This run uses the IHP SG13G2 PDK with a modified .lib file. The gates' delay, capacitance and power values were changed, so the results differ from those of the original IHP SG13G2. The other PDK files (.lef, .gds, wire RC) are unchanged.

[config.mk]
export PLATFORM = ihp-sg13g2
export DESIGN_NAME = waveform_player_flat
export DESIGN_NICKNAME = d
export VERILOG_FILES = /design/src/rtl/waveform_player_pkg.sv /design/src/rtl/waveform_player_if.sv /design/src/rtl/waveform_wb_xfer.sv /design/src/rtl/waveform_player.sv /design/src/flat_wrapper.sv
export SDC_FILE = /design/constraint.sdc
export NUM_CORES = 1
export LEC_CHECK = 0
export BUFFER_PORTS_ARGS = -buffer_cell sg13g2_buf_2
export CORE_MARGIN = 24
export CORE_UTILIZATION = 54
export CTS_BUF_LIST = sg13g2_buf_4
export DETAILED_ROUTE_END_ITERATION = 10
export LIB_FILES = /design/modified/sg13g2_stdcell_typ_1p20V_25C.lib
export PLACE_DENSITY_LB_ADDON = 0.15
export SETUP_SLACK_MARGIN = 0.2
export SKIP_LAST_GASP = 1
export SLEW_MARGIN = 30
export SYNTH_ARGS = -nofsm -noshare
export SYNTH_HDL_FRONTEND = slang
export SYNTH_SLANG_ARGS = --single-unit
[constraint.sdc]
create_clock -name clk -period 8.6 [get_ports clk]
set_clock_uncertainty 0.2 [all_clocks]
set_input_delay 0.43 -clock clk [delete_from_list [all_inputs] [get_ports clk]]
set_output_delay 0.43 -clock clk [all_outputs]
set_load 0.01 [all_outputs]
[src/rtl/waveform_player_pkg.sv]
// waveform_player_pkg: shared constants and types for the waveform player.
//   - SPI master register offsets (relative to the SPI base address)
//   - SPI STATUS register bit positions
//   - playback FSM state encoding
package waveform_player_pkg;

  localparam logic [31:0] SPI_ARM_OFF      = 32'h4;
  localparam logic [31:0] SPI_TO_SLAVE_OFF = 32'hC;
  localparam logic [31:0] SPI_STATUS_OFF   = 32'h10;

  localparam int unsigned READY_TO_ARM = 0;
  localparam int unsigned FINISHED     = 1;

  typedef enum logic [2:0] {
    StIdle,
    StRead,
    StLoad,
    StArm,
    StPoll,
    StDisarm,
    StWait,
    StDone
  } state_e;

endpackage

[src/rtl/waveform_player_if.sv]
// waveform_player_if: Wishbone classic bus between the waveform player (master)
// and the RAM / SPI-master address space (slave).
//   wb_adr, wb_cyc, wb_stb, wb_we, wb_dat_w, wb_sel : master -> slave
//   wb_dat_r, wb_ack                                 : slave -> master
interface waveform_player_if;

  logic [31:0] wb_adr;
  logic        wb_cyc;
  logic        wb_stb;
  logic        wb_we;
  logic [31:0] wb_dat_w;
  logic [31:0] wb_dat_r;
  logic        wb_ack;
  logic [3:0]  wb_sel;

  modport master (
    output wb_adr, wb_cyc, wb_stb, wb_we, wb_dat_w, wb_sel,
    input  wb_dat_r, wb_ack
  );

  modport slave (
    input  wb_adr, wb_cyc, wb_stb, wb_we, wb_dat_w, wb_sel,
    output wb_dat_r, wb_ack
  );

endinterface

[src/rtl/waveform_wb_xfer.sv]
// waveform_wb_xfer: single-transaction Wishbone classic master.
// Ports:
//   clk, rst       clock, asynchronous active-high reset
//   start          request a transaction (taken when ready=1)
//   adr, we, dat_w transaction attributes, captured when start is taken
//   ready          no cycle open and slave ack low
//   done           one-cycle pulse the cycle after the ack
//   dat_r          read data captured on the ack cycle
//   wb             Wishbone master port
// cyc/stb are held with stable attributes until ack, drop on the following cycle,
// and a new cycle waits for ack to fall since the slave keeps ack high until it
// sees cyc low.
module waveform_wb_xfer (
  input  logic        clk,
  input  logic        rst,
  input  logic        start,
  input  logic [31:0] adr,
  input  logic        we,
  input  logic [31:0] dat_w,
  output logic        ready,
  output logic        done,
  output logic [31:0] dat_r,
  waveform_player_if.master wb
);

  logic        cyc_q;
  logic        we_q;
  logic        done_q;
  logic [31:0] adr_q;
  logic [31:0] dat_w_q;
  logic [31:0] dat_r_q;

  assign ready = ~cyc_q & ~wb.wb_ack;

  always_ff @(posedge clk or posedge rst) begin
    if (rst) begin
      cyc_q   <= 1'b0;
      we_q    <= 1'b0;
      done_q  <= 1'b0;
      adr_q   <= '0;
      dat_w_q <= '0;
      dat_r_q <= '0;
    end else begin
      done_q <= 1'b0;
      if (cyc_q) begin
        if (wb.wb_ack) begin
          cyc_q   <= 1'b0;
          dat_r_q <= wb.wb_dat_r;
          done_q  <= 1'b1;
        end
      end else if (start && !wb.wb_ack) begin
        cyc_q   <= 1'b1;
        adr_q   <= adr;
        we_q    <= we;
        dat_w_q <= dat_w;
      end
    end
  end

  assign done        = done_q;
  assign dat_r       = dat_r_q;
  assign wb.wb_cyc   = cyc_q;
  assign wb.wb_stb   = cyc_q;
  assign wb.wb_we    = we_q;
  assign wb.wb_adr   = adr_q;
  assign wb.wb_dat_w = dat_w_q;
  assign wb.wb_sel   = 4'b1111;

endmodule

[src/rtl/waveform_player.sv]
// waveform_player: bus-mastering waveform generator. Reads 32-bit samples from
// RAM over Wishbone, writes each to an SPI master (TO_SLAVE, ARM, poll STATUS,
// DISARM), then waits timer_spacing cycles before the next sample.
// Ports:
//   clk, rst         clock, asynchronous active-high reset
//   run              start playback from idle (level)
//   force_stop       abort playback at the next transaction boundary
//   do_loop          wrap to sample 0 after the last sample
//   wform_size       number of samples
//   timer_spacing    extra delay cycles between samples
//   cntr             index of the current sample
//   timer            current inter-sample delay count
//   finished         non-looping playback complete
//   ready            idle, accepting run
//   wb               Wishbone master port
// Build option: define WAVEFORM_DAC_CMD_EN to wrap each sample into an AD5791
// DAC-register write command; otherwise the RAM word is sent verbatim.
module waveform_player
  import waveform_player_pkg::*;
#(
  parameter logic [31:0] RAM_START_ADDR  = 32'h0,
  parameter logic [31:0] SPI_START_ADDR  = 32'h1000_0000,
  parameter int unsigned COUNTER_MAX_WID = 16,
  parameter int unsigned TIMER_WID       = 16
) (
  input  logic                       clk,
  input  logic                       rst,
  input  logic                       run,
  input  logic                       force_stop,
  input  logic                       do_loop,
  input  logic [COUNTER_MAX_WID-1:0] wform_size,
  input  logic [TIMER_WID-1:0]       timer_spacing,
  output logic [COUNTER_MAX_WID-1:0] cntr,
  output logic [TIMER_WID-1:0]       timer,
  output logic                       finished,
  output logic                       ready,
  waveform_player_if.master          wb
);

  state_e                     state_q, state_d;
  logic [COUNTER_MAX_WID-1:0] cntr_q, cntr_d;
  logic [TIMER_WID-1:0]       timer_q, timer_d;
  logic [31:0]                sample_q, sample_d;
  logic                       pend_q, pend_d;  // a transaction for this state is in flight
  logic                       stop_q, stop_d;  // force_stop seen, waiting for a boundary

  logic        stop_now;
  logic        bus_state;
  logic        last;
  logic        xfer_start;
  logic [31:0] xfer_adr;
  logic        xfer_we;
  logic [31:0] xfer_dat;
  logic        xfer_ready;
  logic        xfer_done;
  logic [31:0] xfer_rdata;
  logic [31:0] tx_data;

`ifdef WAVEFORM_DAC_CMD_EN
  assign tx_data = {8'h00, 4'b0001, sample_q[19:0]};
`else
  assign tx_data = sample_q;
`endif

  waveform_wb_xfer u_xfer (
    .clk   (clk),
    .rst   (rst),
    .start (xfer_start),
    .adr   (xfer_adr),
    .we    (xfer_we),
    .dat_w (xfer_dat),
    .ready (xfer_ready),
    .done  (xfer_done),
    .dat_r (xfer_rdata),
    .wb    (wb)
  );

  assign stop_now  = stop_q | force_stop;
  assign bus_state = (state_q == StRead) || (state_q == StLoad) || (state_q == StArm) ||
                     (state_q == StPoll) || (state_q == StDisarm);
  assign last      = (cntr_q == wform_size - COUNTER_MAX_WID'(1));

  always_comb begin
    xfer_adr = '0;
    xfer_we  = 1'b0;
    xfer_dat = '0;
    case (state_q)
      StRead:   xfer_adr = RAM_START_ADDR + (32'(cntr_q) << 2);
      StLoad:   begin
        xfer_adr = SPI_START_ADDR + SPI_TO_SLAVE_OFF;
        xfer_we  = 1'b1;
        xfer_dat = tx_data;
      end
      StArm:    begin
        xfer_adr = SPI_START_ADDR + SPI_ARM_OFF;
        xfer_we  = 1'b1;
        xfer_dat = 32'd1;
      end
      StPoll:   xfer_adr = SPI_START_ADDR + SPI_STATUS_OFF;
      StDisarm: begin
        xfer_adr = SPI_START_ADDR + SPI_ARM_OFF;
        xfer_we  = 1'b1;
      end
      default:  ;
    endcase
  end

  always_comb begin
    state_d    = state_q;
    cntr_d     = cntr_q;
    timer_d    = timer_q;
    sample_d   = sample_q;
    pend_d     = pend_q;
    stop_d     = (state_q == StIdle) ? 1'b0 : stop_now;
    xfer_start = 1'b0;

    if (bus_state) begin
      if (pend_q) begin
        if (xfer_done) begin
          pend_d = 1'b0;
          case (state_q)
            StRead:   begin
              sample_d = xfer_rdata;
              state_d  = stop_now ? StIdle : StLoad;
            end
            StLoad:   state_d = stop_now ? StIdle : StArm;
            // Once ARM has landed the SPI master must be disarmed even when stopping.
            StArm:    state_d = stop_now ? StDisarm : StPoll;
            StPoll:   state_d = (stop_now || xfer_rdata[FINISHED]) ? StDisarm : StPoll;
            StDisarm: begin
              state_d = stop_now ? StIdle : StWait;
              timer_d = '0;
            end
            default:  ;
          endcase
        end
      end else if (stop_now && state_q != StDisarm) begin
        // Boundary with nothing in flight: skip the pending transaction.
        state_d = (state_q == StPoll) ? StDisarm : StIdle;
      end else begin
        xfer_start = 1'b1;
        if (xfer_ready) pend_d = 1'b1;
      end
    end else begin
      case (state_q)
        StIdle: begin
          if (!force_stop && run) begin
            cntr_d  = '0;
            state_d = (wform_size != '0) ? StRead : StDone;
          end
        end
        StWait: begin
          if (stop_now) begin
            state_d = StIdle;
          end else if (timer_q == timer_spacing) begin
            state_d = StRead;
            if (last) begin
              if (do_loop) cntr_d = '0;
              else         state_d = StDone;
            end else begin
              cntr_d = cntr_q + COUNTER_MAX_WID'(1);
            end
          end else begin
            timer_d = timer_q + TIMER_WID'(1);
          end
        end
        StDone: begin
          if (stop_now || !run) state_d = StIdle;
        end
        default: ;
      endcase
    end

    if (state_d == StIdle && state_q != StIdle) begin
      cntr_d  = '0;
      timer_d = '0;
      stop_d  = 1'b0;
    end
  end

  always_ff @(posedge clk or posedge rst) begin
    if (rst) begin
      state_q  <= StIdle;
      cntr_q   <= '0;
      timer_q  <= '0;
      sample_q <= '0;
      pend_q   <= 1'b0;
      stop_q   <= 1'b0;
    end else begin
      state_q  <= state_d;
      cntr_q   <= cntr_d;
      timer_q  <= timer_d;
      sample_q <= sample_d;
      pend_q   <= pend_d;
      stop_q   <= stop_d;
    end
  end

  assign cntr     = cntr_q;
  assign timer    = timer_q;
  assign finished = (state_q == StDone);
  assign ready    = (state_q == StIdle);

endmodule

[src/flat_wrapper.sv]
// flat-port wrapper written by rule: the top's interface ports become plain ports
module waveform_player_flat import waveform_player_pkg::*;
#(
  parameter logic [31:0] RAM_START_ADDR  = 32'h0,
  parameter logic [31:0] SPI_START_ADDR  = 32'h1000_0000,
  parameter int unsigned COUNTER_MAX_WID = 16,
  parameter int unsigned TIMER_WID       = 16
)
  (clk, rst, run, force_stop, do_loop, wform_size, timer_spacing, cntr, timer, finished, ready, wb_wb_adr, wb_wb_cyc, wb_wb_stb, wb_wb_we, wb_wb_dat_w, wb_wb_sel, wb_wb_dat_r, wb_wb_ack);
  waveform_player_if wb_i ();
  input  logic clk;
  input  logic rst;
  input  logic run;
  input  logic force_stop;
  input  logic do_loop;
  input  logic [COUNTER_MAX_WID-1:0] wform_size;
  input  logic [TIMER_WID-1:0] timer_spacing;
  output logic [COUNTER_MAX_WID-1:0] cntr;
  output logic [TIMER_WID-1:0] timer;
  output logic finished;
  output logic ready;
  output wire logic [$bits(wb_i.wb_adr)-1:0] wb_wb_adr;
  output wire logic [$bits(wb_i.wb_cyc)-1:0] wb_wb_cyc;
  output wire logic [$bits(wb_i.wb_stb)-1:0] wb_wb_stb;
  output wire logic [$bits(wb_i.wb_we)-1:0] wb_wb_we;
  output wire logic [$bits(wb_i.wb_dat_w)-1:0] wb_wb_dat_w;
  output wire logic [$bits(wb_i.wb_sel)-1:0] wb_wb_sel;
  input wire logic [$bits(wb_i.wb_dat_r)-1:0] wb_wb_dat_r;
  input wire logic [$bits(wb_i.wb_ack)-1:0] wb_wb_ack;
  assign wb_wb_adr = wb_i.wb_adr;
  assign wb_wb_cyc = wb_i.wb_cyc;
  assign wb_wb_stb = wb_i.wb_stb;
  assign wb_wb_we = wb_i.wb_we;
  assign wb_wb_dat_w = wb_i.wb_dat_w;
  assign wb_wb_sel = wb_i.wb_sel;
  assign wb_i.wb_dat_r = wb_wb_dat_r;
  assign wb_i.wb_ack = wb_wb_ack;
  waveform_player #(.RAM_START_ADDR(RAM_START_ADDR), .SPI_START_ADDR(SPI_START_ADDR), .COUNTER_MAX_WID(COUNTER_MAX_WID), .TIMER_WID(TIMER_WID)) u_core (.clk(clk), .rst(rst), .run(run), .force_stop(force_stop), .do_loop(do_loop), .wform_size(wform_size), .timer_spacing(timer_spacing), .cntr(cntr), .timer(timer), .finished(finished), .ready(ready), .wb(wb_i));
endmodule
[ihp-sg13g2_excerpts/config.mk]
# Some lines of ihp-sg13g2/config.mk
# A value set with ?= is a default, which the design's own settings replace.
export DONT_USE_CELLS += \
sg13g2_lgcp_1 \
sg13g2_sighold \
sg13g2_slgcp_1 \
sg13g2_dfrbp_2
export IO_PLACER_V ?= Metal2
export IO_PLACER_H ?= Metal3
export CORE_MARGIN ?= 17.5
export PLACE_DENSITY ?= 0.65
export MIN_ROUTING_LAYER    ?= Metal2
export MAX_ROUTING_LAYER    ?= Metal5
[ihp-sg13g2_excerpts/tech.lef]
# Some lines of ihp-sg13g2/lef/sg13g2_tech.lef
LAYER Metal1
  TYPE ROUTING ;
  DIRECTION HORIZONTAL ;
  PITCH 0.42 ;
  WIDTH 0.16 ;
END Metal1
LAYER Metal2
  TYPE ROUTING ;
  DIRECTION VERTICAL ;
  PITCH 0.48 ;
  WIDTH 0.20 ;
END Metal2
LAYER Metal3
  TYPE ROUTING ;
  DIRECTION HORIZONTAL ;
  PITCH 0.42 ;
  WIDTH 0.20 ;
END Metal3
LAYER Metal4
  TYPE ROUTING ;
  DIRECTION VERTICAL ;
  PITCH 0.48 ;
  WIDTH 0.20 ;
END Metal4
LAYER Metal5
  TYPE ROUTING ;
  DIRECTION HORIZONTAL ;
  PITCH 0.42 ;
  WIDTH 0.20 ;
END Metal5
# Some lines of ihp-sg13g2/lef/sg13g2_stdcell.lef
SITE CoreSite
  CLASS CORE ;
  SIZE 0.48 BY 3.78 ;
END CoreSite
[ihp-sg13g2_excerpts/setRC.tcl]
# Some lines of ihp-sg13g2/setRC.tcl
# Resistance in kohm and capacitance in pF, per um of wire. Final timing uses extracted values instead.
set_layer_rc -layer Metal2 -resistance 2.53519E-03 -capacitance 1.69121E-04
set_layer_rc -layer Metal3 -resistance 1.54329E-03 -capacitance 1.82832E-04
set_layer_rc -layer Metal4 -resistance 6.31424E-04 -capacitance 1.66454E-04
set_layer_rc -layer Metal5 -resistance 6.84051E-04 -capacitance 8.57431E-05
set_wire_rc -signal -resistance 2.07259E-03 -capacitance 1.73072E-04
set_wire_rc -clock -resistance 2.48603E-03 -capacitance 1.44812E-04
[ihp-sg13g2_excerpts/modified/cells.lib]
/* Modified .lib (not the original IHP SG13G2 values) */
/* Excerpt of the modified library that the flow read. Cells: for some kinds of gate, the type with
   the most total area after synthesis of the first run. Some cells of the worst setup path after
   synthesis of the first run are included. Delay tables are given for some arcs of that path, cut
   to the rows and columns near its slews and loads. Of an arc's conditions, only those that set its
   delay on the path are kept. Further tables are examples, with their first few index points only.
   Other cells, attributes and tables are omitted. */
/* /design/modified/sg13g2_stdcell_typ_1p20V_25C.lib (modified) */
library (sg13g2_stdcell_typ_1p20V_25C) {
  delay_model : table_lookup;
  capacitive_load_unit (1,pf);
  leakage_power_unit : "1pW";
  time_unit : "1ns";
  voltage_unit : "1V";
  input_threshold_pct_fall : 50;
  input_threshold_pct_rise : 50;
  nom_voltage : 1.2;
  output_threshold_pct_fall : 50;
  output_threshold_pct_rise : 50;
  slew_lower_threshold_pct_fall : 20;
  slew_lower_threshold_pct_rise : 20;
  slew_upper_threshold_pct_fall : 80;
  slew_upper_threshold_pct_rise : 80;
  power_lut_template (POWER_7x7ds1) {
    variable_1 : input_transition_time;
    variable_2 : total_output_net_capacitance;
  }
  lu_table_template (TIMING_DELAY_7x7ds1) {
    variable_1 : input_net_transition;
    variable_2 : total_output_net_capacitance;
  }
  power_lut_template (passive_POWER_7x1ds1) {
    variable_1 : input_transition_time;
  }
  cell (sg13g2_a21oi_1) {
    area : 9.072;
    cell_leakage_power : 75.5548;
    pin (Y) {
      direction : "output";
      function : "!((A1*A2)+B1)";
    }
    pin (A1) {
      direction : "input";
      capacitance : 0.00331531;
    }
    pin (A2) {
      direction : "input";
      capacitance : 0.00335444;
    }
    pin (B1) {
      direction : "input";
      capacitance : 0.00316612;
    }
  }
  cell (sg13g2_a21oi_2) {
    area : 14.5152;
    pin (Y) {
      direction : "output";
      function : "!((A1*A2)+B1)";
      timing () {
        related_pin : "B1";
        timing_sense : negative_unate;
        timing_type : combinational;
        when : "(A1 * !A2)";
        cell_fall (TIMING_DELAY_7x7ds1) {
          index_1 ("0.0186, 0.0966");
          index_2 ("0.001, 0.0468");
          values ( \
            "0.0176357, 0.0650406", \
            "0.0347269, 0.105589" \
          );
        }
      }
    }
    pin (A1) {
      direction : "input";
      capacitance : 0.00639434;
    }
    pin (A2) {
      direction : "input";
      capacitance : 0.00668831;
    }
    pin (B1) {
      direction : "input";
      capacitance : 0.00620412;
    }
  }
  cell (sg13g2_and3_1) {
    area : 12.7008;
    cell_leakage_power : 145.195;
    pin (X) {
      direction : "output";
      function : "(A*B*C)";
      timing () {
        related_pin : "A";
        timing_sense : positive_unate;
        timing_type : combinational;
        cell_rise (TIMING_DELAY_7x7ds1) {
          index_1 ("0.0186, 0.0966, 0.174");
          index_2 ("0.001, 0.0234");
          values ( \
            "0.0979914, 0.180404", \
            "0.132653, 0.215622", \
            "0.157885, 0.242527" \
          );
        }
      }
    }
    pin (A) {
      direction : "input";
      capacitance : 0.00291608;
    }
    pin (B) {
      direction : "input";
      capacitance : 0.00289157;
    }
    pin (C) {
      direction : "input";
      capacitance : 0.00290085;
    }
  }
  cell (sg13g2_buf_1) {
    area : 7.2576;
    cell_leakage_power : 101.492;
    pin (X) {
      direction : "output";
      function : "A";
    }
    pin (A) {
      direction : "input";
      capacitance : 0.00239919;
    }
  }
  cell (sg13g2_buf_16) {
    area : 45.36;
    pin (X) {
      direction : "output";
      function : "A";
      timing () {
        related_pin : "A";
        timing_sense : positive_unate;
        timing_type : combinational;
        cell_fall (TIMING_DELAY_7x7ds1) {
          index_1 ("0.0186, 0.0966");
          index_2 ("0.001, 0.3744, 0.624");
          values ( \
            "0.0612292, 0.125673, 0.160353", \
            "0.0971523, 0.162851, 0.197445" \
          );
        }
      }
    }
    pin (A) {
      direction : "input";
      capacitance : 0.0180729;
    }
  }
  cell (sg13g2_dfrbpq_1) {
    area : 48.9888;
    cell_leakage_power : 474.78;
    pin (Q) {
      direction : "output";
      function : "IQ";
      timing () {
        related_pin : "CLK";
        timing_sense : non_unate;
        timing_type : rising_edge;
        cell_rise (TIMING_DELAY_7x7ds1) {
          index_1 ("0.0186, 0.0966, 0.174");
          index_2 ("0.001, 0.0234, 0.039");
          values ( \
            "0.168817, 0.23928, 0.286062", \
            "0.209394, 0.280478, 0.327385", \
            "0.237116, 0.30807, 0.354965" \
          );
        }
      }
    }
    pin (CLK) {
      direction : "input";
      capacitance : 0.0034898;
      internal_power () {
        rise_power (passive_POWER_7x1ds1) {
          index_1 ("0.0186, 0.0966");
          values ( \
            "0.00883744, 0.0085284" \
          );
        }
      }
    }
    pin (D) {
      direction : "input";
      capacitance : 0.00178872;
    }
    pin (RESET_B) {
      direction : "input";
      capacitance : 0.00640919;
    }
    ff (IQ,IQN) {
      clear : "RESET_B'";
      clocked_on : "CLK";
      next_state : "D";
    }
  }
  cell (sg13g2_inv_1) {
    area : 5.4432;
    cell_leakage_power : 64.2633;
    pin (Y) {
      direction : "output";
      function : "!(A)";
      timing () {
        related_pin : "A";
        timing_sense : negative_unate;
        timing_type : combinational;
        cell_rise (TIMING_DELAY_7x7ds1) {
          index_1 ("0.0186, 0.0966, 0.174");
          index_2 ("0.001, 0.0234");
          values ( \
            "0.0191252, 0.0789541", \
            "0.0370451, 0.118462", \
            "0.0459971, 0.149758" \
          );
        }
      }
    }
    pin (A) {
      direction : "input";
      capacitance : 0.00384238;
    }
  }
  cell (sg13g2_mux2_1) {
    area : 18.144;
    cell_leakage_power : 325.167;
    pin (X) {
      direction : "output";
      function : "(!S*A0)+(S*A1)";
      timing () {
        related_pin : "S";
        timing_sense : positive_unate;
        timing_type : combinational;
        when : "(!A0 * A1)";
        cell_fall (TIMING_DELAY_7x7ds1) {
          index_1 ("0.0186, 0.0966");
          index_2 ("0.001, 0.0234");
          values ( \
            "0.123383, 0.198477", \
            "0.158141, 0.233495" \
          );
        }
      }
      internal_power () {
        related_pin : "S";
        rise_power (POWER_7x7ds1) {
          index_1 ("0.0186, 0.0966, 0.174");
          index_2 ("0.001, 0.0234, 0.039");
          values ( \
            "0.00953061, 0.00993024, 0.00995911", \
            "0.0094347, 0.00981407, 0.00987539", \
            "0.00940194, 0.00970697, 0.00977165" \
          );
        }
      }
    }
    pin (A0) {
      direction : "input";
      capacitance : 0.00350349;
    }
    pin (A1) {
      direction : "input";
      capacitance : 0.00363461;
    }
    pin (S) {
      direction : "input";
      capacitance : 0.00636339;
    }
  }
  cell (sg13g2_nand2_1) {
    area : 7.2576;
    cell_leakage_power : 86.9328;
    pin (Y) {
      direction : "output";
      function : "!(A*B)";
      internal_power () {
        related_pin : "B";
        rise_power (POWER_7x7ds1) {
          index_1 ("0.0186, 0.0966");
          index_2 ("0.001, 0.0234, 0.039");
          values ( \
            "0.00191815, 0.00206323, 0.00203896", \
            "0.00176814, 0.00192937, 0.00193448" \
          );
        }
      }
    }
    pin (A) {
      direction : "input";
      capacitance : 0.00346312;
    }
    pin (B) {
      direction : "input";
      capacitance : 0.00357374;
    }
  }
  cell (sg13g2_nand4_1) {
    area : 10.8864;
    pin (Y) {
      direction : "output";
      function : "!(A*B*C*D)";
      timing () {
        related_pin : "C";
        timing_sense : negative_unate;
        timing_type : combinational;
        cell_fall (TIMING_DELAY_7x7ds1) {
          index_1 ("0.0966, 0.174, 0.3294");
          index_2 ("0.001, 0.0234, 0.039");
          values ( \
            "0.13734, 0.376104, 0.537134", \
            "0.16082, 0.410253, 0.572192", \
            "0.1955, 0.471588, 0.638698" \
          );
        }
      }
    }
    pin (A) {
      direction : "input";
      capacitance : 0.00344524;
    }
    pin (B) {
      direction : "input";
      capacitance : 0.00361241;
    }
    pin (C) {
      direction : "input";
      capacitance : 0.00363488;
    }
    pin (D) {
      direction : "input";
      capacitance : 0.00359921;
    }
  }
  cell (sg13g2_nor3_1) {
    area : 9.072;
    cell_leakage_power : 94.1333;
    pin (Y) {
      direction : "output";
      function : "!(A+B+C)";
    }
    pin (A) {
      direction : "input";
      capacitance : 0.0040046;
    }
    pin (B) {
      direction : "input";
      capacitance : 0.00401961;
    }
    pin (C) {
      direction : "input";
      capacitance : 0.00385535;
    }
  }
  cell (sg13g2_nor4_2) {
    area : 21.7728;
    pin (Y) {
      direction : "output";
      function : "!(A+B+C+D)";
      timing () {
        related_pin : "A";
        timing_sense : negative_unate;
        timing_type : combinational;
        cell_rise (TIMING_DELAY_7x7ds1) {
          index_1 ("0.0186, 0.0966, 0.174");
          index_2 ("0.001, 0.0468, 0.078");
          values ( \
            "0.17459, 0.606199, 0.895676", \
            "0.214556, 0.647028, 0.937544", \
            "0.240703, 0.677697, 0.968542" \
          );
        }
      }
    }
    pin (A) {
      direction : "input";
      capacitance : 0.00765931;
    }
    pin (B) {
      direction : "input";
      capacitance : 0.00760382;
    }
    pin (C) {
      direction : "input";
      capacitance : 0.00754384;
    }
    pin (D) {
      direction : "input";
      capacitance : 0.00736018;
    }
  }
  cell (sg13g2_o21ai_1) {
    area : 9.072;
    cell_leakage_power : 101.312;
    pin (Y) {
      direction : "output";
      function : "!((A1+A2)*B1)";
      timing () {
        related_pin : "A2";
        timing_sense : negative_unate;
        timing_type : combinational;
        cell_rise (TIMING_DELAY_7x7ds1) {
          index_1 ("0.0186, 0.0966");
          index_2 ("0.001, 0.0234, 0.039");
          values ( \
            "0.0812925, 0.300746, 0.449993", \
            "0.122177, 0.350269, 0.500005" \
          );
        }
      }
    }
    pin (A1) {
      direction : "input";
      capacitance : 0.00394471;
    }
    pin (A2) {
      direction : "input";
      capacitance : 0.0039085;
    }
    pin (B1) {
      direction : "input";
      capacitance : 0.00375527;
    }
  }
  cell (sg13g2_or2_1) {
    area : 9.072;
    cell_leakage_power : 145.917;
    pin (X) {
      direction : "output";
      function : "(A+B)";
    }
    pin (A) {
      direction : "input";
      capacitance : 0.00281437;
    }
    pin (B) {
      direction : "input";
      capacitance : 0.00261872;
    }
  }
  cell (sg13g2_or4_1) {
    area : 14.5152;
    pin (X) {
      direction : "output";
      function : "(A+B+C+D)";
      timing () {
        related_pin : "A";
        timing_sense : positive_unate;
        timing_type : combinational;
        cell_fall (TIMING_DELAY_7x7ds1) {
          index_1 ("0.0186, 0.0966");
          index_2 ("0.001, 0.0234");
          values ( \
            "0.234769, 0.344348", \
            "0.267763, 0.377315" \
          );
        }
      }
    }
    pin (A) {
      direction : "input";
      capacitance : 0.00295015;
    }
    pin (B) {
      direction : "input";
      capacitance : 0.00284675;
    }
    pin (C) {
      direction : "input";
      capacitance : 0.0028094;
    }
    pin (D) {
      direction : "input";
      capacitance : 0.00271581;
    }
  }
  cell (sg13g2_tiehi) {
    area : 7.2576;
    cell_leakage_power : 40.0656;
    pin (L_HI) {
      direction : "output";
      function : "1";
    }
  }
  cell (sg13g2_xor2_1) {
    area : 14.5152;
    cell_leakage_power : 206.995;
    pin (X) {
      direction : "output";
      function : "(A^B)";
      timing () {
        related_pin : "A";
        timing_sense : non_unate;
        timing_type : combinational;
        cell_rise (TIMING_DELAY_7x7ds1) {
          index_1 ("0.0186, 0.0966, 0.174");
          index_2 ("0.001, 0.0234");
          values ( \
            "0.0546154, 0.17732", \
            "0.0812258, 0.208103", \
            "0.0975105, 0.234016" \
          );
        }
      }
    }
    pin (A) {
      direction : "input";
      capacitance : 0.00810083;
    }
    pin (B) {
      direction : "input";
      capacitance : 0.00724121;
    }
  }
}
The following results are with the modified .lib, not the original.
---- Cells and area after synthesis of the first run, for the excerpt's cell types ----
instances and area
  cell type                      count  area (sq um)
  dfrbpq_1                       153    7,495.3
  mux2_1                         72     1,306.4
  nand2_1                        124    899.9
  o21ai_1                        99     898.1
  buf_1                          71     515.3
  xor2_1                         20     290.3
  nor3_1                         23     208.7
  a21oi_1                        20     181.4
  inv_1                          22     119.8
  nand4_1                        11     119.8
  or2_1                          11     99.8
  a21oi_2                        6      87.1
  nor4_2                         4      87.1
  and3_1                         6      76.2
  or4_1                          5      72.6
  buf_16                         1      45.4
  tiehi                          1      7.3
  types not in the excerpt (18)  139    1,502.1
  total                          788    14,012.4

---- Worst setup path after synthesis of the first run, arc by arc ----
OpenSTA, ideal clock, no wires.
launch
  path type ............................... input port to flip-flop
  arrival at the input port ............... 0.4300 ns
arcs
  cell type  arc      edge in and out  slew at the input (ns)  fanout  load capacitance (pF)  arc delay (ns)  arrival at the output (ns)
  buf_16     A -> X   fall -> fall     0.0000                  7       0.0298                 0.0576          0.4876
  or4_1      A -> X   fall -> fall     0.0203                  1       0.0038                 0.2490          0.7366
  buf_4      A -> X   fall -> fall     0.0560                  6       0.0298                 0.0975          0.8341
  or4_1      A -> X   fall -> fall     0.0372                  2       0.0101                 0.2874          1.1214
  mux2_1     S -> X   fall -> fall     0.0821                  1       0.0078                 0.1744          1.2958
  nor4_2     A -> Y   fall -> rise     0.0570                  2       0.0067                 0.2481          1.5439
  nand4_1    C -> Y   rise -> fall     0.1938                  2       0.0098                 0.2641          1.8080
  a21oi_2    A1 -> Y  fall -> rise     0.2015                  7       0.0319                 0.1702          1.9781
  buf_8      A -> X   rise -> rise     0.1443                  10      0.0490                 0.1244          2.1025
  a21oi_2    B1 -> Y  rise -> fall     0.0414                  1       0.0037                 0.0258          2.1283
  o21ai_1    A2 -> Y  fall -> rise     0.0426                  1       0.0018                 0.1016          2.2299
end of the path
  arrival ................................. 2.2299 ns
  data required time ...................... 8.2536 ns
  slack ................................... 6.0237 ns

The following results are with the modified .lib, not the original.
==> results of run 1 <==
==> power breakdown <==
| part | total [W] | internal, W | switching, W |
|---|---|---|---|
| Sequential | 0.00101 | 0.000946 | 0.0000680 |
| Clock | 0.000334 | 0.000125 | 0.000208 |
| Combinational | 0.000299 | 0.000128 | 0.000171 |
==> sequential cells by signal (all words and copies together) (netlist names) <==
name / flops
u_core.u_xfer.wb.wb_we: 1
u_core.u_xfer.done: 1
u_core.state_q: 3
u_core.u_xfer.wb.wb_adr: 17
u_core.u_xfer.wb.wb_dat_w: 32
u_core.u_xfer.dat_r: 32
u_core.timer: 16
u_core.sample_q: 32
u_core.cntr: 16
u_core.pend_q: 1
u_core.stop_q: 1
u_core.u_xfer.wb.wb_cyc: 1
==> kinds of logic after synthesis <==
group | count (synthesis)
flip-flops | 153
multiplexers | 72
buffers and inverters | 108
other | 2
AO/OA/AOI/OAI | 145
AND/OR/NAND/NOR | 281
XOR/XNOR | 27
==> worst max-delay path by stage <==
stage	from	end	slack, ns	cells past startpoint
after floorplan	rst	u_core.cntr[0]	4.66	1
after global placement	wform_size[1]	u_core.cntr[11]	5.41	11
after detailed placement	wform_size[1]	u_core.cntr[7]	5.32	11
after CTS	u_core.timer[12]	u_core.timer[4]	5.58	10
after global routing	u_core.timer[12]	u_core.timer[4]	5.31	10
final	u_core.timer[12]	u_core.timer[4]	5.60	10
==> area by class of cell <==
type,count,area (µm²),share of cell area
Sequential cell,153,7500,0.467
Multi-Input combinational cell,525,5620,0.350
Timing Repair Buffer,229,1940,0.121
Clock buffer,49,711,0.0443
Tie cell,19,138,0.00858
Inverter,22,120,0.00745
Clock inverter,7,38.1,0.00237
==> stage by stage <==
step / setup slack [ns] / area (µm²) / power, W
after global routing: 5.31 / 16100 / 0.00173
after CTS: 5.58 / 16100 / 0.00165
after floorplan: 4.66 / 14100 / 0.00125
after detailed placement: 5.32 / 15300 / 0.00132
final: 5.60 / 16100 / 0.00165
after global placement: 5.41 / 15300 / 0.00131
==> per-layer routing <==
layer / GRT usage / vias to the layer above / routed length, µm
Metal1: - / 3215 / -
Metal2: 0.216 / 2865 / 15300
Metal3: 0.142 / 151 / 13200
Metal4: 0.00128 / 2 / 742
Metal5: 0 / - / 14
==> cells in the final DEF (no fill, tap or decap) <==
cell,n
tielo,15
or4_1,5
a21oi_1,20
and2_1,6
nor2b_1,8
a221oi_1,6
a21oi_2,6
o21ai_1,99
nor2_1,21
nor3_1,23
buf_4,49
a22oi_1,5
buf_1,74
tiehi,4
dfrbpq_1,153
nor2_2,2
nor4_2,4
nand4_1,11
a21o_1,9
or2_1,11
nand2b_1,10
mux2_1,72
and4_1,4
xor2_1,20
and3_1,6
nor3_2,4
nand2_1,124
inv_1,29
buf_2,155
nor4_1,10
nand3b_1,6
nand3_1,26
xnor2_1,7
==> critical path: stages (launching register included) <==
cell and delay (ns):
dfrbpq_1 0.29, xor2_1 0.11, nor4_1 0.38, nand4_1 0.51, inv_1 0.14, nor2_1 0.29, nor3_2 0.26, buf_1 0.22
buf_1 0.21, o21ai_1 0.15, o21ai_1 0.09
==> flow_summary.toml, run 1 <==
[run_status]
status = "complete, but fails checks"
failed_checks = "max-fanout violations"

[placed_design]
routabilityCongestion = 0.561
io_buffers = 155
dp_cells = 948
dpl.hpwl_um = 22800

[synth]
synth_comb_area_leader = "simple AND/OR/NAND/NOR gates"
synth.most_common_cell = "dfrbpq_1"
ys_seq_elements = 153
synth_compound_area_frac = 0.102
synth_cell_type_count = 35
yosysWarnings = 1
ys_seq_area_frac = 0.535
yosysTopAreaCell = "dfrbpq_1"
synth.top_cells.by_count = "153 x dfrbpq_1, 124 x nand2_1, 99 x o21ai_1"
synthSimpleGateAreaFrac = 0.178
muxShareOfSynthArea = 0.0932
syn_inst = 788
syn_area_per_cell_um2 = 17.8
mappedNetlistArea_um2 = 14000
synth_xor_area_frac = 0.0280
synth_area_leaders = "dfrbpq_1 53%, mux2_1 9.3%, nand2_1 6.4%"
synth_top_area_share = 0.535
synth-main-ff-cell = "dfrbpq_1"

[clock_network]
cts_buffers = 49
clk_path_buf_depth = 3
hold_buffers = 0
cts_tree = "built"
cts_setup_buffers = 0
clk_pin_slew_worst_paths_ns = 0.04
numClockSinks = 153
cts.htree.levels = 5
post_cts_resized = 0
clock_latency_ns = 0.39
root_buffer = "buf_4"

[min_path]
worstHoldPathCells = 2
worstHoldPathType = "input pin to register"
hold_end = "u_core.u_xfer.wb.wb_cyc"
hold_start = "wb_wb_ack"

[final_layout]
stdcell_count = 1004
synthToLayoutAreaGrowth_pct = 14.7
fin_nets = 1069
fin_util = 0.645
drive_gt1_frac = 0.219
fillCellCount = 1253
antenna_cells = 0

[worst_setup_path]
r2r.worst_path.cells = 10
critPathKind = "register to register"
rr_startpoint = "u_core.timer[12]"
startpoint_type = "register"
worst_r2r_endpoint = "u_core.timer[4]"
cp_max_fo = 8
endpoint_kind = "register"
r2r_slack_ns = 5.60
critPathArrivalTime_ns = 3.03
required_ns = 8.63

[global_routing]
grt-ovfl-total = 0
grtUsageTotal = 0.0879
antenna_found_initial = 0
grt_pass1_vias = 6454
grt_max_degree = 17
grt_pass1_wl_um = 45200

[drt]
ant_nets = 0
drtIter0Drc = 331
drc_errors = 0
dr.pass1.iters = 4
routed_wl_um = 29300
vias = 6233
wl_per_cell_um = 29.1
viasPerCell = 6.21

[sta]
holdWs_ns = 0.0460
rsz0062_at_grt = "false"
min_period_ns = 3.00
drv_slew = 0
max_freq_mhz = 333
tightestPinTransition_ns = 0.765
drv_fanout = 1
slew_headroom = 0.695
hold_violations = 0
finalSetupViolations = 0
fin_crit_sh = 0.349
tns_ns = 0

[flow_run]
maxCapViolations = 0

[floorplan]
design.core.area_um2 = 24900
die_h_um = 209
initial_core_util = 0.562
io_pins = 175
die_x_um = 209
row_count = 41
taps = 0
die_area_um2 = 43700

[power_and_ir_drop]
p_leak_nw = 496
peakVddDrop_mv = 1.77
powerDensity_nw_per_um2 = 103
Note: power is estimated with default switching activity, not from simulation.
==> run 2, diff against run 1 <==
Clock period 8.6 ns to 2.8 ns, I/O delays scaled along.
The following results are with the modified .lib, not the original.
==> run 2 against run 1 <==
The flow still finishes with violations (max-fanout violations). Clock power grew to 3.0 times the previous value. Count of clock-buffer cells in the layout is the same. Global-route usage grew 0.27 points. Total power grew to 3.1 times the previous value. Critical path depth is the same. Largest power group unchanged. Combinational power grew to 3.2 times the previous value. Register-to-register slack lost 5.3 ns. Critical endpoint is now u_core.cntr[10]. Worst hold slack is essentially flat. Core utilization grew 3.0 points. Non-clock buffer count grew 54. Die area is the same.
==> flow_summary.toml, run 2 (synthesis gave the netlist of run 1 again) <==
[drt]
drc_errors = 0
wl_metal3_um = 13300
wl_metal4_um = 1010
routed_wl_um = 30800
viasPerCell = 6.16
wl_metal2_um = 16500
drtIter0Drc = 322
wl_per_cell_um = 29.1
vias = 6513
ant_nets = 0
dr.pass1.iters = 5

[global_routing]
grt_max_degree = 17
grt_pass1_vias = 6740
antenna_found_initial = 0
grt-ovfl-total = 0
grtUsageTotal = 0.0906
grt_pass1_wl_um = 46800

[power_and_ir_drop]
p_leak_nw = 477
powerDensity_nw_per_um2 = 304
peakVddDrop_mv = 4.75

[sta]
min_period_ns = 2.49
holdWs_ns = 0.0463
fin_crit_sh = 0.888
max_freq_mhz = 402
slew_headroom = 0.836
drv_fanout = 1
tns_ns = 0
tightestPinTransition_ns = 0.412
drv_slew = 0
hold_violations = 0
finalSetupViolations = 0
rsz0062_at_grt = "true"

[floorplan]
taps = 0
design.core.area_um2 = 24900
die_x_um = 209
die_h_um = 209
row_count = 41
die_area_um2 = 43700
initial_core_util = 0.562
io_pins = 175

[final_layout]
drive_gt1_frac = 0.219
antenna_cells = 0
mostFrequentLayoutCell = "buf_2"
fillCellCount = 1198
synthToLayoutAreaGrowth_pct = 20.0
fin_nets = 1123
layout_common_cells = "160 x buf_2, 153 x dfrbpq_1, 124 x nand2_1"

[worst_setup_path]
startpoint_type = "register"
cp_cell_sequence = "xnor2_1 -> nor4_1 -> nor4_2 -> nor4_2 -> and3_1 -> buf_1 -> nor2_2 -> buf_1 -> nand4_1 -> o21ai_1"
critPathKind = "register to register"
crit_slowest_cell = "nor4_1"
cp.depth = 10
cp_top_family = "simple AND/OR/NAND/NOR gates"
endpoint_kind = "register"
critPathArrivalTime_ns = 2.53
critPathMaxStageDelay_ns = 0.34
cp_max_fo = 8
path_buf_inv = 2
required_ns = 2.84
r2r.worst_path.cells = 10

[placed_design]
routabilityCongestion = 0.547
dpl.hpwl_um = 23700
io_buffers = 155

[clock_network]
numClockSinks = 153
cts.htree.levels = 5
clk_path_buf_depth = 3
cts_tree = "built"
clk_pin_slew_worst_paths_ns = 0.05
cts_buffers = 49
root_buffer = "buf_4"
clock_latency_ns = 0.38

[run_status]
failed_checks = "max-fanout violations"
status = "complete, but fails checks"

[min_path]
worstHoldPathType = "input pin to register"
worstHoldPathCells = 5

[flow_run]
maxCapViolations = 0
==> run 2: changes by cell type in the layout (fill, tap and decap cells not counted), sizes merged <==
| cell | delta |
|---|---|
| dlygate4sd3 | +34 |
| buf | +20 |
==> run 2: cell type report <==
type | count | area, µm² | area share
repair buffers | 283 | 2670 | 0.159
clock inverters | 7 | 38.1 | 0.00227
tie cells | 19 | 138 | 0.00820
clock buffers | 49 | 711 | 0.0423
inverters | 22 | 122 | 0.00723
flip-flops and latches | 153 | 7500 | 0.446
multi-input cells | 525 | 5640 | 0.335
==> run 2: layer usage <==
| metal | GRT usage | part of all wire | vias to the layer above |
|---|---|---|---|
| Metal1 | - | - | 3328 |
| Metal2 | 0.228 | 0.54 | 3005 |
| Metal3 | 0.142 | 0.43 | 180 |
| Metal4 | 0.00118 | 0.033 | 0 |
| Metal5 | 0 | 0 | - |
==> run 2: what timing repair did <==
action                                  CTS  global route
cloned                                    0             0
hold buffers                             34             0
resized for setup                         0             4
pin swaps                                 1             5
endpoints found under the setup margin    6            18
setup buffers                             2             5
hold endpoints to repair                 35             0
==> run 2: worst register-to-register path, stage delays in order (launching register included) <==
cell and delay, ns:
dfrbpq_1 0.32, xnor2_1 0.14, nor4_1 0.34, nor4_2 0.22, nor4_2 0.29, and3_1 0.23, buf_1 0.15, nor2_2 0.08
buf_1 0.18, nand4_1 0.12, o21ai_1 0.08
==> run 2: path summary, 6_finish.rpt <==
check / start / end / slack, ns
setup / recovery: u_core.cntr[6] / u_core.cntr[10] / 0.31
hold / removal: run / u_core.state_q[0] / 0.05
setup reg to reg: u_core.cntr[6] / u_core.cntr[10] / 0.31
hold reg to reg: u_core.u_xfer.wb.wb_adr[28] / u_core.u_xfer.wb.wb_adr[28] / 0.11
max in group asynchronous: rst / u_core.cntr[3] / 1.41
min in group asynchronous: rst / u_core.u_xfer.dat_r[25] / 0.36
==> run 2: stage by stage <==
step            util  instances  cell area (µm²)  setup WS (ns)  total power (W)
2_1_floorplan      -        805            14100          0.505          0.00381
6_report       0.675       1058            16800          0.313          0.00510
3_3_place_gp   0.619        961            15400          0.195          0.00404
3_5_place_dp   0.619        961            15400         0.0576          0.00409
5_1_grt        0.675       1058            16800          0.155          0.00535
4_1_cts        0.672       1053            16800          0.264          0.00511
==> run 2: power breakdown <==
group	switching [W]	internal [W]	total (W)
Clock	0.000627	0.000384	0.00101
Sequential	0.000219	0.00291	0.00313
Combinational	0.000549	0.000418	0.000966
